`src/rtl/padded_deserializer.sv`:
```
`default_nettype none
// ============================================================================
// padded_deserializer
//   Packs IN_WIDTH packets LSB-first into OUT_WIDTH blocks. Define DESER_PAD_EN
//   to append SHAKE-style padding after the final packet or a flush.
// Revision: 1.0 - initial release
// ============================================================================
module padded_deserializer #(
  parameter int                  IN_WIDTH      = 8,
  parameter int                  OUT_WIDTH     = 256,
  parameter logic [IN_WIDTH-1:0] PAD_BEGINNING = 'h1f,
  parameter logic [IN_WIDTH-1:0] PAD_ENDING    = 'h80
) (
  input  logic                 clk,
  input  logic                 clear,
  input  logic [IN_WIDTH-1:0]  in_data,
  input  logic                 in_valid,
  input  logic                 in_last,
  input  logic                 in_flush,
  output logic                 in_ready,
  output logic [OUT_WIDTH-1:0] out_data,
  output logic                 out_valid,
  input  logic                 out_ready,
  output logic                 out_last
);

  localparam int            SLOTS     = OUT_WIDTH / IN_WIDTH;
  localparam int            CW        = (SLOTS > 1) ? $clog2(SLOTS) : 1;
  localparam logic [CW-1:0] LAST_SLOT = CW'(SLOTS - 1);

`ifdef DESER_PAD_EN
  typedef enum logic [1:0] {S_FILL = 2'd0, S_PAD = 2'd1, S_HOLD = 2'd2} state_t;
`else
  typedef enum logic [0:0] {S_FILL = 1'b0, S_HOLD = 1'b1} state_t;
`endif

  state_t                r_state;
  state_t                w_state_next;
  logic [CW-1:0]         r_slot;
  logic [OUT_WIDTH-1:0]  r_data;
  logic                  r_last;
  logic                  w_wr_en;
  logic [IN_WIDTH-1:0]   w_wr_val;
  logic                  w_done;
  logic                  w_set_last;
  logic                  w_at_last;

  assign w_at_last = (r_slot == LAST_SLOT);

`ifdef DESER_PAD_EN
  logic r_pad_pend;
  logic r_pad_first;
  logic w_set_pend;
  logic w_start_pad;
`else
  logic unused_pad_inputs;
  assign unused_pad_inputs = in_flush ^ (^PAD_BEGINNING) ^ (^PAD_ENDING);
`endif

  always_comb begin
    w_state_next = r_state;
    w_wr_en      = 1'b0;
    w_wr_val     = '0;
    w_done       = 1'b0;
    w_set_last   = 1'b0;
`ifdef DESER_PAD_EN
    w_set_pend   = 1'b0;
    w_start_pad  = 1'b0;
`endif
    case (r_state)
      S_FILL: begin
        if (in_valid) begin
          w_wr_en  = 1'b1;
          w_wr_val = in_data;
`ifdef DESER_PAD_EN
          // A final packet in the last slot defers padding to a fresh block.
          if (in_last && w_at_last) begin
            w_state_next = S_HOLD;
            w_set_pend   = 1'b1;
          end else if (in_last) begin
            w_state_next = S_PAD;
            w_start_pad  = 1'b1;
          end else if (w_at_last) begin
            w_state_next = S_HOLD;
          end
        end else if (in_flush) begin
          w_state_next = S_PAD;
          w_start_pad  = 1'b1;
        end
`else
          if (in_last || w_at_last) w_state_next = S_HOLD;
          w_set_last = in_last;
        end
`endif
      end
`ifdef DESER_PAD_EN
      S_PAD: begin
        w_wr_en  = 1'b1;
        w_wr_val = (r_pad_first ? PAD_BEGINNING : '0) | (w_at_last ? PAD_ENDING : '0);
        if (w_at_last) begin
          w_state_next = S_HOLD;
          w_set_last   = 1'b1;
        end
      end
`endif
      S_HOLD: begin
        if (out_ready) begin
          w_done       = 1'b1;
          w_state_next = S_FILL;
`ifdef DESER_PAD_EN
          if (r_pad_pend) begin
            w_state_next = S_PAD;
            w_start_pad  = 1'b1;
          end
`endif
        end
      end
      default: w_state_next = S_FILL;
    endcase
  end

  always_ff @(posedge clk) begin
    if (clear) r_state <= S_FILL;
    else       r_state <= w_state_next;
  end

  always_ff @(posedge clk) begin
    if (clear || w_done) begin
      r_slot <= '0;
      r_data <= '0;
      r_last <= 1'b0;
    end else begin
      if (w_wr_en) begin
        r_data[int'(r_slot) * IN_WIDTH +: IN_WIDTH] <= w_wr_val;
        r_slot <= w_at_last ? '0 : r_slot + 1'b1;
      end
      if (w_set_last) r_last <= 1'b1;
    end
  end

`ifdef DESER_PAD_EN
  always_ff @(posedge clk) begin
    if (clear) begin
      r_pad_pend  <= 1'b0;
      r_pad_first <= 1'b0;
    end else begin
      if (w_done)     r_pad_pend <= 1'b0;
      if (w_set_pend) r_pad_pend <= 1'b1;
      if (w_start_pad)           r_pad_first <= 1'b1;
      else if (r_state == S_PAD) r_pad_first <= 1'b0;
    end
  end
`endif

  assign in_ready  = (r_state == S_FILL);
  assign out_valid = (r_state == S_HOLD);
  assign out_data  = r_data;
  assign out_last  = r_last;

endmodule
`default_nettype wire
```
`config.mk`:
```
export PLATFORM = ihp-sg13g2
export DESIGN_NAME = padded_deserializer
export DESIGN_NICKNAME = d
export VERILOG_FILES = /design/src/rtl/padded_deserializer.sv
export SDC_FILE = /design/constraint.sdc
export NUM_CORES = 1
export LEC_CHECK = 0
export BUFFER_PORTS_ARGS = -buffer_cell sg13g2_buf_2
export CORE_MARGIN = 20
export CORE_UTILIZATION = 55
export CTS_CLUSTER_DIAMETER = 150
export DETAILED_ROUTE_END_ITERATION = 8
export PLACE_DENSITY = 0.8
export SYNTH_ARGS = -nofsm -noshare
export SYNTH_HDL_FRONTEND = slang
export SYNTH_SLANG_ARGS = --single-unit
export TNS_END_PERCENT = 20
```
`constraint.sdc`:
```
create_clock -name clk -period 1.32 [get_ports clk]
set_input_delay 0.264 -clock clk [delete_from_list [all_inputs] [get_ports clk]]
set_output_delay 0.264 -clock clk [all_outputs]
set_load 0.02 [all_outputs]
```
==> results.json, run 1 <==
{
  "fmax_ghz": 0.785,
  "holdPathStages": 2,
  "grt_max_degree": 9,
  "ys_top_cells_by_area": "dfrbpq_1 (60%), nand2_1 (11%), a21oi_1 (8.2%), buf_1 (3.3%), nor2_1 (1.9%)",
  "ys_warn_count": 1,
  "rsz0062_at_grt": "true",
  "synth_area_per_cell_sq_um": 17.3,
  "slowest_delay_ns": 0.23,
  "stdcell_area_sq_um": 29200,
  "finClkSkew_ns": 0.00781,
  "h-tree-depth": 3,
  "setup_viol": 0,
  "die_w_um": 238,
  "crit_arrival_ns": 1.45,
  "ys_types": 27,
  "path_max_fanout": 8,
  "post_dp_cell_area_sq_um": 27000,
  "antenna_found_initial": 0,
  "ys_ff_latch": 263,
  "antenna_left": 0,
  "setup_slack_ns": 0.0468,
  "ff2ff_setup_slack_ns": 0.05,
  "path_cells": "nand3b_1, buf_1, nor3_1, buf_4, nand3_1, a21oi_1",
  "die_area_sq_um": 56400,
  "cp_slowest_cell": "nor3_1",
  "cts.clk_slew.worst_paths_ns": 0.03,
  "holdCritStartpoint": "clear",
  "timing.rr.end": "out_data[167]$_SDFFE_PP0P_",
  "required_ns": 1.49,
  "hold_viol": 0,
  "maxSlewViolCount": 0,
  "hold_buffers": 0,
  "wl_metal2_um": 29500,
  "finalPower_mw": 18.9,
  "worstMarginPinSlew_ns": 0.323,
  "yosys.area.top_type": "dfrbpq_1",
  "wl_metal3_um": 24400,
  "nWellTaps": 0,
  "drt_iter0_drc": 690,
  "power_frac_comb": 0.038,
  "dr.pass1.iters": 5,
  "route.metal4.wl_um": 2600,
  "wl_per_cell_um": 29.4,
  "cts_max_path_buffers": 3,
  "final_util": 0.768,
  "reg2reg_depth": 6,
  "grt_pass1_vias": 10800,
  "vdd_drop_max_mv": 17.4,
  "n_antenna_cell": 0,
  "worst_setup_path_start_kind": "register",
  "drt_drc_violations_left": 0,
  "path_delay_family": "simple AND/OR/NAND/NOR gates",
  "grt_pass1_wl_um": 82400,
  "io_pins": 273,
  "area_growth_syn_to_layout_pct": 36.0,
  "status": "finished clean",
  "synth.top_cell.area_share": 0.600,
  "numClockSinks": 263,
  "pwr-share-clk": 0.386,
  "cts-root-buf": "buf_8",
  "p_leak_nw": 747,
  "dp_hpwl_um": 44100,
  "cp.buffers_inverters": 2,
  "min_to": "out_valid$_SDFF_PP0_",
  "clock_latency_ns": 0.31,
  "drv_cap": 0,
  "syn_area_sq_um": 21500,
  "die_h_um": 238,
  "slew_headroom": 0.871,
  "cts_buffers": 42,
  "fanout_violations": 0,
  "overflow": 0,
  "core_sq_um": 38000,
  "p_int_mw": 15.9,
  "reg2reg_from": "out_valid$_SDFF_PP0_",
  "grt_use_total": 0.128,
  "portBuffers": 271,
  "crit_type": "register to register",
  "drt_wl_total_um": 56500,
  "synthCells": 1241,
  "swShare": 0.155,
  "finalCritPeriodShare": 0.965,
  "ys_seq_area_frac": 0.600,
  "cp-end-kind": "register",
  "dr_total_vias": 11000,
  "core.rowCount": 51,
  "cts_tree": "built",
  "drive_above_1_share": 0.239,
  "globalplace.congestion": 0.562,
  "hold_class": "input pin to register",
  "power_switching_mw": 2.93,
  "nets": 1933,
  "p_per_area_nw_per_um2": 646,
  "initial_core_util": 0.565,
  "min_period_ns": 1.27,
  "place_ws_ns": -0.0805,
  "seq_power_share": 0.576,
  "vias_per_cell": 5.71
}
-- worst reg2reg max path, delay by kind of cell, from the launching register on --
| family | cells | stage delay, ns |
|---|---|---|
| and+or+nand+nor | 3 | 0.50 |
| buffers and inverters | 2 | 0.33 |
| DFF | 1 | 0.21 |
| AOI/OAI and AO/OA | 1 | 0.10 |
-- worst max path at each step --
| stage | start | to | cells after the start |
|---|---|---|---|
| detailed placement | in_valid | out_data[109]$_SDFFE_PP0P_ | 9 |
| finish | out_valid$_SDFF_PP0_ | out_data[167]$_SDFFE_PP0P_ | 6 |
| global placement | in_valid | out_data[190]$_SDFFE_PP0P_ | 8 |
| global route | out_valid$_SDFF_PP0_ | out_data[167]$_SDFFE_PP0P_ | 6 |
| CTS | out_valid$_SDFF_PP0_ | out_data[178]$_SDFFE_PP0P_ | 6 |
| floorplan | out_valid$_SDFF_PP0_ | out_data[200]$_SDFFE_PP0P_ | 7 |
-- routing by layer --
metal   global-route usage  up-vias  share of wire
Metal1                   -     5468              -
Metal2               0.330     5152           0.52
Metal3               0.195      377           0.43
Metal4             0.00202        2          0.046
Metal5                   0        -        0.00057
-- synth_stat cells --
| master | count |
|---|---|
| nand4_1 | 25 |
| nand2_1 | 339 |
| buf_2 | 24 |
| and2_1 | 11 |
| dfrbpq_1 | 263 |
| xor2_1 | 2 |
| xnor2_1 | 3 |
| a21oi_1 | 195 |
| nor4_1 | 1 |
| nand2b_1 | 44 |
| nor2b_1 | 5 |
| a21o_1 | 16 |
| or4_1 | 9 |
| nor2_1 | 55 |
| inv_1 | 11 |
| or2_1 | 2 |
| o21ai_1 | 8 |
| nor3_1 | 18 |
| nand3b_1 | 3 |
| nand3_1 | 32 |
| tiehi | 1 |
| buf_1 | 97 |
| nor4_2 | 17 |
| and4_1 | 10 |
| mux2_1 | 8 |
| a22oi_1 | 35 |
| nor3_2 | 7 |
-- power by group through the flow --
| stage | Sequential (mW) | Clock (mW) | Combinational, mW |
|---|---|---|---|
| global placement | 11.0 | 0 | 0.673 |
| detailed placement | 11.0 | 0 | 0.684 |
| finish | 10.9 | 7.28 | 0.724 |
| floorplan | 11.0 | 0 | 0.385 |
| global route | 10.9 | 7.57 | 0.790 |
| CTS | 10.9 | 7.32 | 0.691 |
-- through the flow --
stage	setup TNS (ns)	hold WS [ns]	instances
2_1_floorplan	0	0.317	1503
3_3_place_gp	-1.09	0.276	1869
3_5_place_dp	-2.49	0.280	1869
4_1_cts	0	0.0821	1919
5_1_grt	-0.0866	0.0697	1925
6_report	0	0.100	1925
-- cell usage in the layout (no fill, tap or decap), types with 16 or more instances in the layout --
master and instances:
nand2_1 339, buf_2 329, tiehi 263, dfrbpq_1 260, a21oi_1 194, buf_1 121, nor2_1 54, nand2b_1 43
buf_16 40, a22oi_1 35, nand3_1 32, buf_8 29, nand4_1 25, buf_4 23, nor4_2 17, a21o_1 16
-- kinds of logic (layout without fill, tap and decap cells) --
group,Yosys count,count (layout),synth area share
AOI/OAI and AO/OA,254,254,0.113
DFF,263,263,0.600
buffers and inverters,132,554,0.0457
xor gates and xnor gates,5,5,0.00338
and+or+nand+nor,578,578,0.231
muxes,8,8,0.00676
other,1,263,0.000338
-- area by class of cell --
class                   instances  area, sq um
clock buffers                  49         2030
clock inverters                 1         5.44
fillers                      1615         8820
inverters                      11         59.9
multi-input cells             845         7650
flip-flops and latches        263        12900
tie cells                     263         1910
repair buffers                493         4670
-- flip-flops by register name, summed over array words and instances, names as in the netlist --
name       count
out_valid      1
r_slot         5
out_last       1
out_data     256
-- repair_timing --
action	CTS	global route
endpoints found under the hold margin	0	0
cloned	0	0
endpoints found under the setup margin	23	149
setup buffers	0	6
pin swaps	1	9
gates resized for setup	7	29
(Power assumes the default switching activity.)
==> run 2: changes to the inputs <==
--- a/config.mk
+++ b/config.mk
@@ -7,10 +7,10 @@
 export LEC_CHECK = 0
 export BUFFER_PORTS_ARGS = -buffer_cell sg13g2_buf_2
 export CORE_MARGIN = 20
-export CORE_UTILIZATION = 55
+export CORE_UTILIZATION = 59
 export CTS_CLUSTER_DIAMETER = 150
 export DETAILED_ROUTE_END_ITERATION = 8
-export PLACE_DENSITY = 0.8
+export PLACE_DENSITY = 0.86
 export SYNTH_ARGS = -nofsm -noshare
 export SYNTH_HDL_FRONTEND = slang
 export SYNTH_SLANG_ARGS = --single-unit
==> constraint.sdc (replaced) <==
create_clock -name clk -period 1.5 [get_ports clk]
set_input_delay 0.3 -clock clk [delete_from_list [all_inputs] [get_ports clk]]
set_output_delay 0.3 -clock clk [all_outputs]
set_load 0.02 [all_outputs]
==> run 2 against run 1 <==
Compared with the run above: worst setup slack improved by 0.020 ns; critical path type unchanged; die area decreased by 5.7%; design area decreased by 2.1%; largest cell class unchanged; sequential power decreased by 12%.
==> results.json, run 2 (same netlist as run 1, synthesis figures left out) <==
{
  "status": "finished clean",
  "stdcell_area_sq_um": 28600,
  "grt_pass1_vias": 11000,
  "die_w_um": 231,
  "worstMarginPinSlew_ns": 0.427,
  "required_ns": 1.68,
  "grt_max_degree": 9,
  "cts-root-buf": "buf_8",
  "nWellTaps": 0,
  "crit_arrival_ns": 1.61,
  "numClockSinks": 263,
  "rsz0062_at_grt": "true",
  "fillCellCount": 1343,
  "maxSlewViolCount": 0,
  "drt_iter0_drc": 802,
  "crit_type": "register to register",
  "clock_latency_ns": 0.30,
  "die_area_sq_um": 53300,
  "cp_slowest_cell": "nor4_2",
  "path_cells": "nor4_2, buf_1, nor3_2, buf_2, buf_1, a22oi_1, nor2_1",
  "finClkSkew_ns": 0.00591,
  "post_dp_cell_area_sq_um": 26500,
  "drive_above_1_share": 0.212,
  "wl_per_cell_um": 29.9,
  "fanout_violations": 0,
  "dr_total_vias": 11100,
  "grt_pass1_wl_um": 84000,
  "drt_wl_total_um": 56800,
  "n_antenna_cell": 0,
  "hold_buffers": 0,
  "drt_drc_violations_left": 0,
  "cp-end-kind": "register",
  "path_common_cell": "buf_1",
  "finalCritPeriodShare": 0.955,
  "die_h_um": 231,
  "layout_commonest_cell": "nand2_1",
  "portBuffers": 271,
  "drv_cap": 0,
  "h-tree-depth": 3,
  "path_max_fanout": 7,
  "cts_max_path_buffers": 3,
  "vdd_drop_max_mv": 15.4,
  "cp.buffers_inverters": 3,
  "initial_core_util": 0.608,
  "core.rowCount": 49,
  "final_util": 0.810,
  "nets": 1905,
  "antenna_left": 0,
  "holdCritStartpoint": "clear",
  "cts_buffers": 42,
  "cts.clk_slew.worst_paths_ns": 0.03,
  "dp_hpwl_um": 44700,
  "dr.pass1.iters": 5,
  "slowest_delay_ns": 0.28,
  "p_leak_nw": 619,
  "min_period_ns": 1.43,
  "hold_class": "input pin to register",
  "final_cell_mix": "nand2_1 (339), buf_2 (309), dfrbpq_1 (263), tiehi (263), a21oi_1 (195)",
  "p_per_area_nw_per_um2": 579,
  "antenna_found_initial": 0,
  "path_delay_family": "buffers and inverters",
  "overflow": 0,
  "globalplace.congestion": 0.588,
  "hold_viol": 0,
  "reg2reg_from": "r_slot[1]$_SDFFE_PP0P_",
  "area_growth_syn_to_layout_pct": 33.2,
  "startpoint": "r_slot[1]$_SDFFE_PP0P_",
  "vias_per_cell": 5.88,
  "worst_setup_path_start_kind": "register",
  "cts_tree": "built",
  "core_sq_um": 35300,
  "slew_headroom": 0.830,
  "largest_reg_flops": 256,
  "io_pins": 273,
  "fmax_ghz": 0.698,
  "setup_viol": 0,
  "grt_use_total": 0.137
}
==> run 2: cell types whose count changed in the layout (fill, tap and decap cells not counted), sizes merged <==
cell and delta:
buf -28
==> run 2: worst paths after layout <==
| kind | to | slack, ns | cells past startpoint |
|---|---|---|---|
| hold reg to reg | out_data[211]$_SDFFE_PP0P_ | 0.29 | 2 |
| hold / removal | out_valid$_SDFF_PP0_ | 0.13 | 2 |
| setup / recovery | out_data[241]$_SDFFE_PP0P_ | 0.07 | 7 |
| setup reg to reg | out_data[241]$_SDFFE_PP0P_ | 0.07 | 7 |
==> run 2: cell type report <==
type	count	area, sq um	area share
Multi-Input combinational cell	845	7630	0.267
Clock buffer	49	2030	0.0708
Inverter	11	59.9	0.00209
Sequential cell	263	12900	0.450
Clock inverter	1	5.44	0.000190
Timing Repair Buffer	465	4090	0.143
Tie cell	263	1910	0.0667
==> run 2: routing by layer <==
layer   part of all wire  vias to the layer above  routed length (um)  GRT usage
Metal5           0.00030                        -                  17          0
Metal1                 -                     5430                   -          -
Metal3              0.42                      466               23600      0.202
Metal4             0.063                        4                3600     0.0103
Metal2              0.52                     5248               29600      0.351
==> run 2: report_power, final <==
part           switching (mW)  internal (mW)
registers              0.0159           9.55
clock network            2.09           4.30
logic                   0.453          0.158
total                    2.56           14.0
==> run 2: metrics by stage <==
stage | cells | hold WS, ns | power (mW) | setup WS, ns | TNS (ns)
2_1_floorplan | 1503 | 0.321 | 9.99 | 0.258 | 0
3_3_place_gp | 1844 | 0.276 | 10.2 | 0.0803 | 0
3_5_place_dp | 1844 | 0.284 | 10.2 | 0.00275 | 0
4_1_cts | 1894 | 0.113 | 16.5 | 0.00995 | 0
5_1_grt | 1897 | 0.108 | 16.9 | -0.0309 | -0.0516
6_report | 1897 | 0.133 | 16.6 | 0.0668 | 0
==> run 2: repair_timing <==
| item | CTS | global route |
|---|---|---|
| endpoints found under the setup margin | 0 | 77 |
| setup buffers | 0 | 3 |
| endpoints found under the hold margin | 0 | 0 |
| gates resized for setup | 0 | 12 |
==> run 3: changes to the inputs <==
--- a/config.mk
+++ b/config.mk
@@ -5,6 +5,7 @@
 export SDC_FILE = /design/constraint.sdc
 export NUM_CORES = 1
 export LEC_CHECK = 0
+export ABC_AREA = 1
 export BUFFER_PORTS_ARGS = -buffer_cell sg13g2_buf_2
 export CORE_MARGIN = 20
 export CORE_UTILIZATION = 59
==> run 3 against run 2 <==
Compared with the run above: sequential cell count unchanged; sequential power about the same; critical path depth up 2.
==> results.json, run 3 <==
{
  "hold_viol": 0,
  "setup_viol": 0,
  "status": "finished clean",
  "ys_top_cells_by_area": "dfrbpq_1 (61%), nand2_1 (13%), a21oi_1 (8.0%), nor2_1 (5.0%), a22oi_1 (2.1%)",
  "grt_use_total": 0.138,
  "fillCellCount": 1364,
  "drt_drc_violations_left": 0,
  "clock_latency_ns": 0.31,
  "numClockSinks": 263,
  "place_ws_ns": -0.0255,
  "drive_above_1_share": 0.221,
  "die_h_um": 230,
  "cts.clk_slew.worst_paths_ns": 0.03,
  "stdcell_area_sq_um": 28400,
  "final.setup.tns_ns": 0,
  "fanout_violations": 0,
  "min_period_ns": 1.43,
  "final_cell_mix": "nand2_1 (375), buf_2 (309), tiehi (263), dfrbpq_1 (262), a21oi_1 (186)",
  "ys_types": 23,
  "layout_commonest_cell": "nand2_1",
  "vdd_drop_max_mv": 8.13,
  "h-tree-depth": 3,
  "path_max_fanout": 8,
  "hold_class": "input pin to register",
  "hold_buffers": 0,
  "synth_area_per_cell_sq_um": 16.5,
  "die_area_sq_um": 52700,
  "finalCritPeriodShare": 0.953,
  "cts_buffers": 42,
  "syn_area_sq_um": 21200,
  "holdWs_ns": 0.122,
  "portBuffers": 271,
  "cp.buffers_inverters": 4,
  "cts_tree": "built",
  "setup_slack_ns": 0.0704,
  "cts-root-buf": "buf_8",
  "ys_warn_count": 1,
  "crit_arrival_ns": 1.60,
  "ys_ff_latch": 263,
  "p_per_area_nw_per_um2": 581,
  "maxSlewViolCount": 0,
  "dp_hpwl_um": 44100,
  "grt_pass1_vias": 10900,
  "cts_max_path_buffers": 3,
  "globalplace.congestion": 0.560,
  "path_delay_family": "buffers and inverters",
  "drt_wl_total_um": 56300,
  "worst_setup_path_start_kind": "register",
  "grt_pass1_wl_um": 82600,
  "dr.pass1.iters": 4,
  "synth.top_cell.area_share": 0.608,
  "grt_max_degree": 9,
  "ys_top_cells_by_count": "nand2_1 (376), dfrbpq_1 (263), a21oi_1 (186)",
  "wl_per_cell_um": 28.8,
  "crit_type": "register to register",
  "n_antenna_cell": 0,
  "post_dp_cell_area_sq_um": 26300,
  "nWellTaps": 0,
  "die_w_um": 230,
  "p_leak_nw": 605,
  "finClkSkew_ns": 0.00727,
  "slowest_delay_ns": 0.24,
  "worstMarginPinSlew_ns": 0.432,
  "cp_slowest_cell": "dfrbpq_1",
  "synth_ff_type": "dfrbpq_1",
  "path_cells": "inv_2, nand3_1, nand2_1, buf_2, buf_1, nor2_1, buf_2, nand2_1, a21oi_1",
  "vias_per_cell": 5.65,
  "dpl.cell_count": 1902,
  "slew_headroom": 0.828,
  "largest_reg_flops": 256,
  "synthCells": 1282,
  "cp-end-kind": "register",
  "drt_iter0_drc": 669,
  "antenna_found_initial": 0,
  "dr_total_vias": 11100,
  "ys_seq_area_frac": 0.608,
  "core_sq_um": 35000,
  "yosys.area.top_type": "dfrbpq_1",
  "antenna_left": 0,
  "io_pins": 273,
  "required_ns": 1.67,
  "core.rowCount": 49,
  "overflow": 0,
  "yosysMostFrequentCell": "nand2_1",
  "finalNonFillerCells": 1956,
  "area_growth_syn_to_layout_pct": 34.0,
  "nets": 1964,
  "drv_cap": 0,
  "rsz0062_at_grt": "true",
  "initial_core_util": 0.605,
  "fmax_ghz": 0.699
}
## run 3: cell count changes after synthesis, sizes merged, moves of 8 or more
| cell | delta |
|---|---|
| a21o | -16 |
| a21oi | -9 |
| and2 | -11 |
| and4 | -10 |
| buf | -34 |
| inv | +48 |
| mux2 | -8 |
| nand2 | +47 |
| nand2b | -35 |
| nand3 | +8 |
| nand4 | -15 |
| nor2 | +111 |
| nor4 | -15 |
| or4 | -9 |
## run 3: layer usage
layer / wire (um) / GRT usage / part of all wire
Metal2: 28500 / 0.357 / 0.51
Metal3: 24500 / 0.210 / 0.44
Metal4: 3190 / 0.00243 / 0.057
Metal5: 15 / 0 / 0.00027
## run 3: final timing paths
kind         slack, ns                          to  cells after the start                    from
max               0.07  out_data[145]$_SDFFE_PP0P_                      9  r_slot[2]$_SDFFE_PP0P_
min               0.12        out_valid$_SDFF_PP0_                      2                   clear
max reg2reg       0.07  out_data[145]$_SDFFE_PP0P_                      9  r_slot[2]$_SDFFE_PP0P_
min reg2reg       0.29       out_last$_SDFFE_PP0P_                      2   out_last$_SDFFE_PP0P_
## run 3: metrics by stage
stage	utilization	total power [mW]
finish	0.811	16.5
global route	0.811	16.8
CTS	0.808	16.5
global placement	0.749	10.1
detailed placement	0.749	10.2
floorplan	-	9.95
## run 3: where the power goes
part,switching [mW],total (mW),internal (mW)
clock,2.10,6.39,4.30
sequential,0.0147,9.55,9.54
combinational,0.422,0.568,0.146
total,2.53,16.5,14.0
## run 3: cells by family after synthesis
family                 synth area share
and+or+nand+nor                   0.232
buffers and inverters            0.0555
AOI/OAI and AO/OA                 0.105
DFF                               0.608
other                          0.000342
## run 3: what timing repair did
item	CTS	global route
resized for setup	2	15
pin swaps	0	4
setup buffers	0	6
endpoints found under the setup margin	7	142
## run 3: cell type report
cell class / instances / area (sq um) / share of cell area
inverters: 59 / 339 / 0.0119
tie cells: 263 / 1910 / 0.0672
repair buffers: 449 / 4070 / 0.143
clock buffers: 49 / 2030 / 0.0713
flip-flops and latches: 263 / 12900 / 0.454
clock inverters: 1 / 5.44 / 0.000192
multi-input cells: 872 / 7180 / 0.253
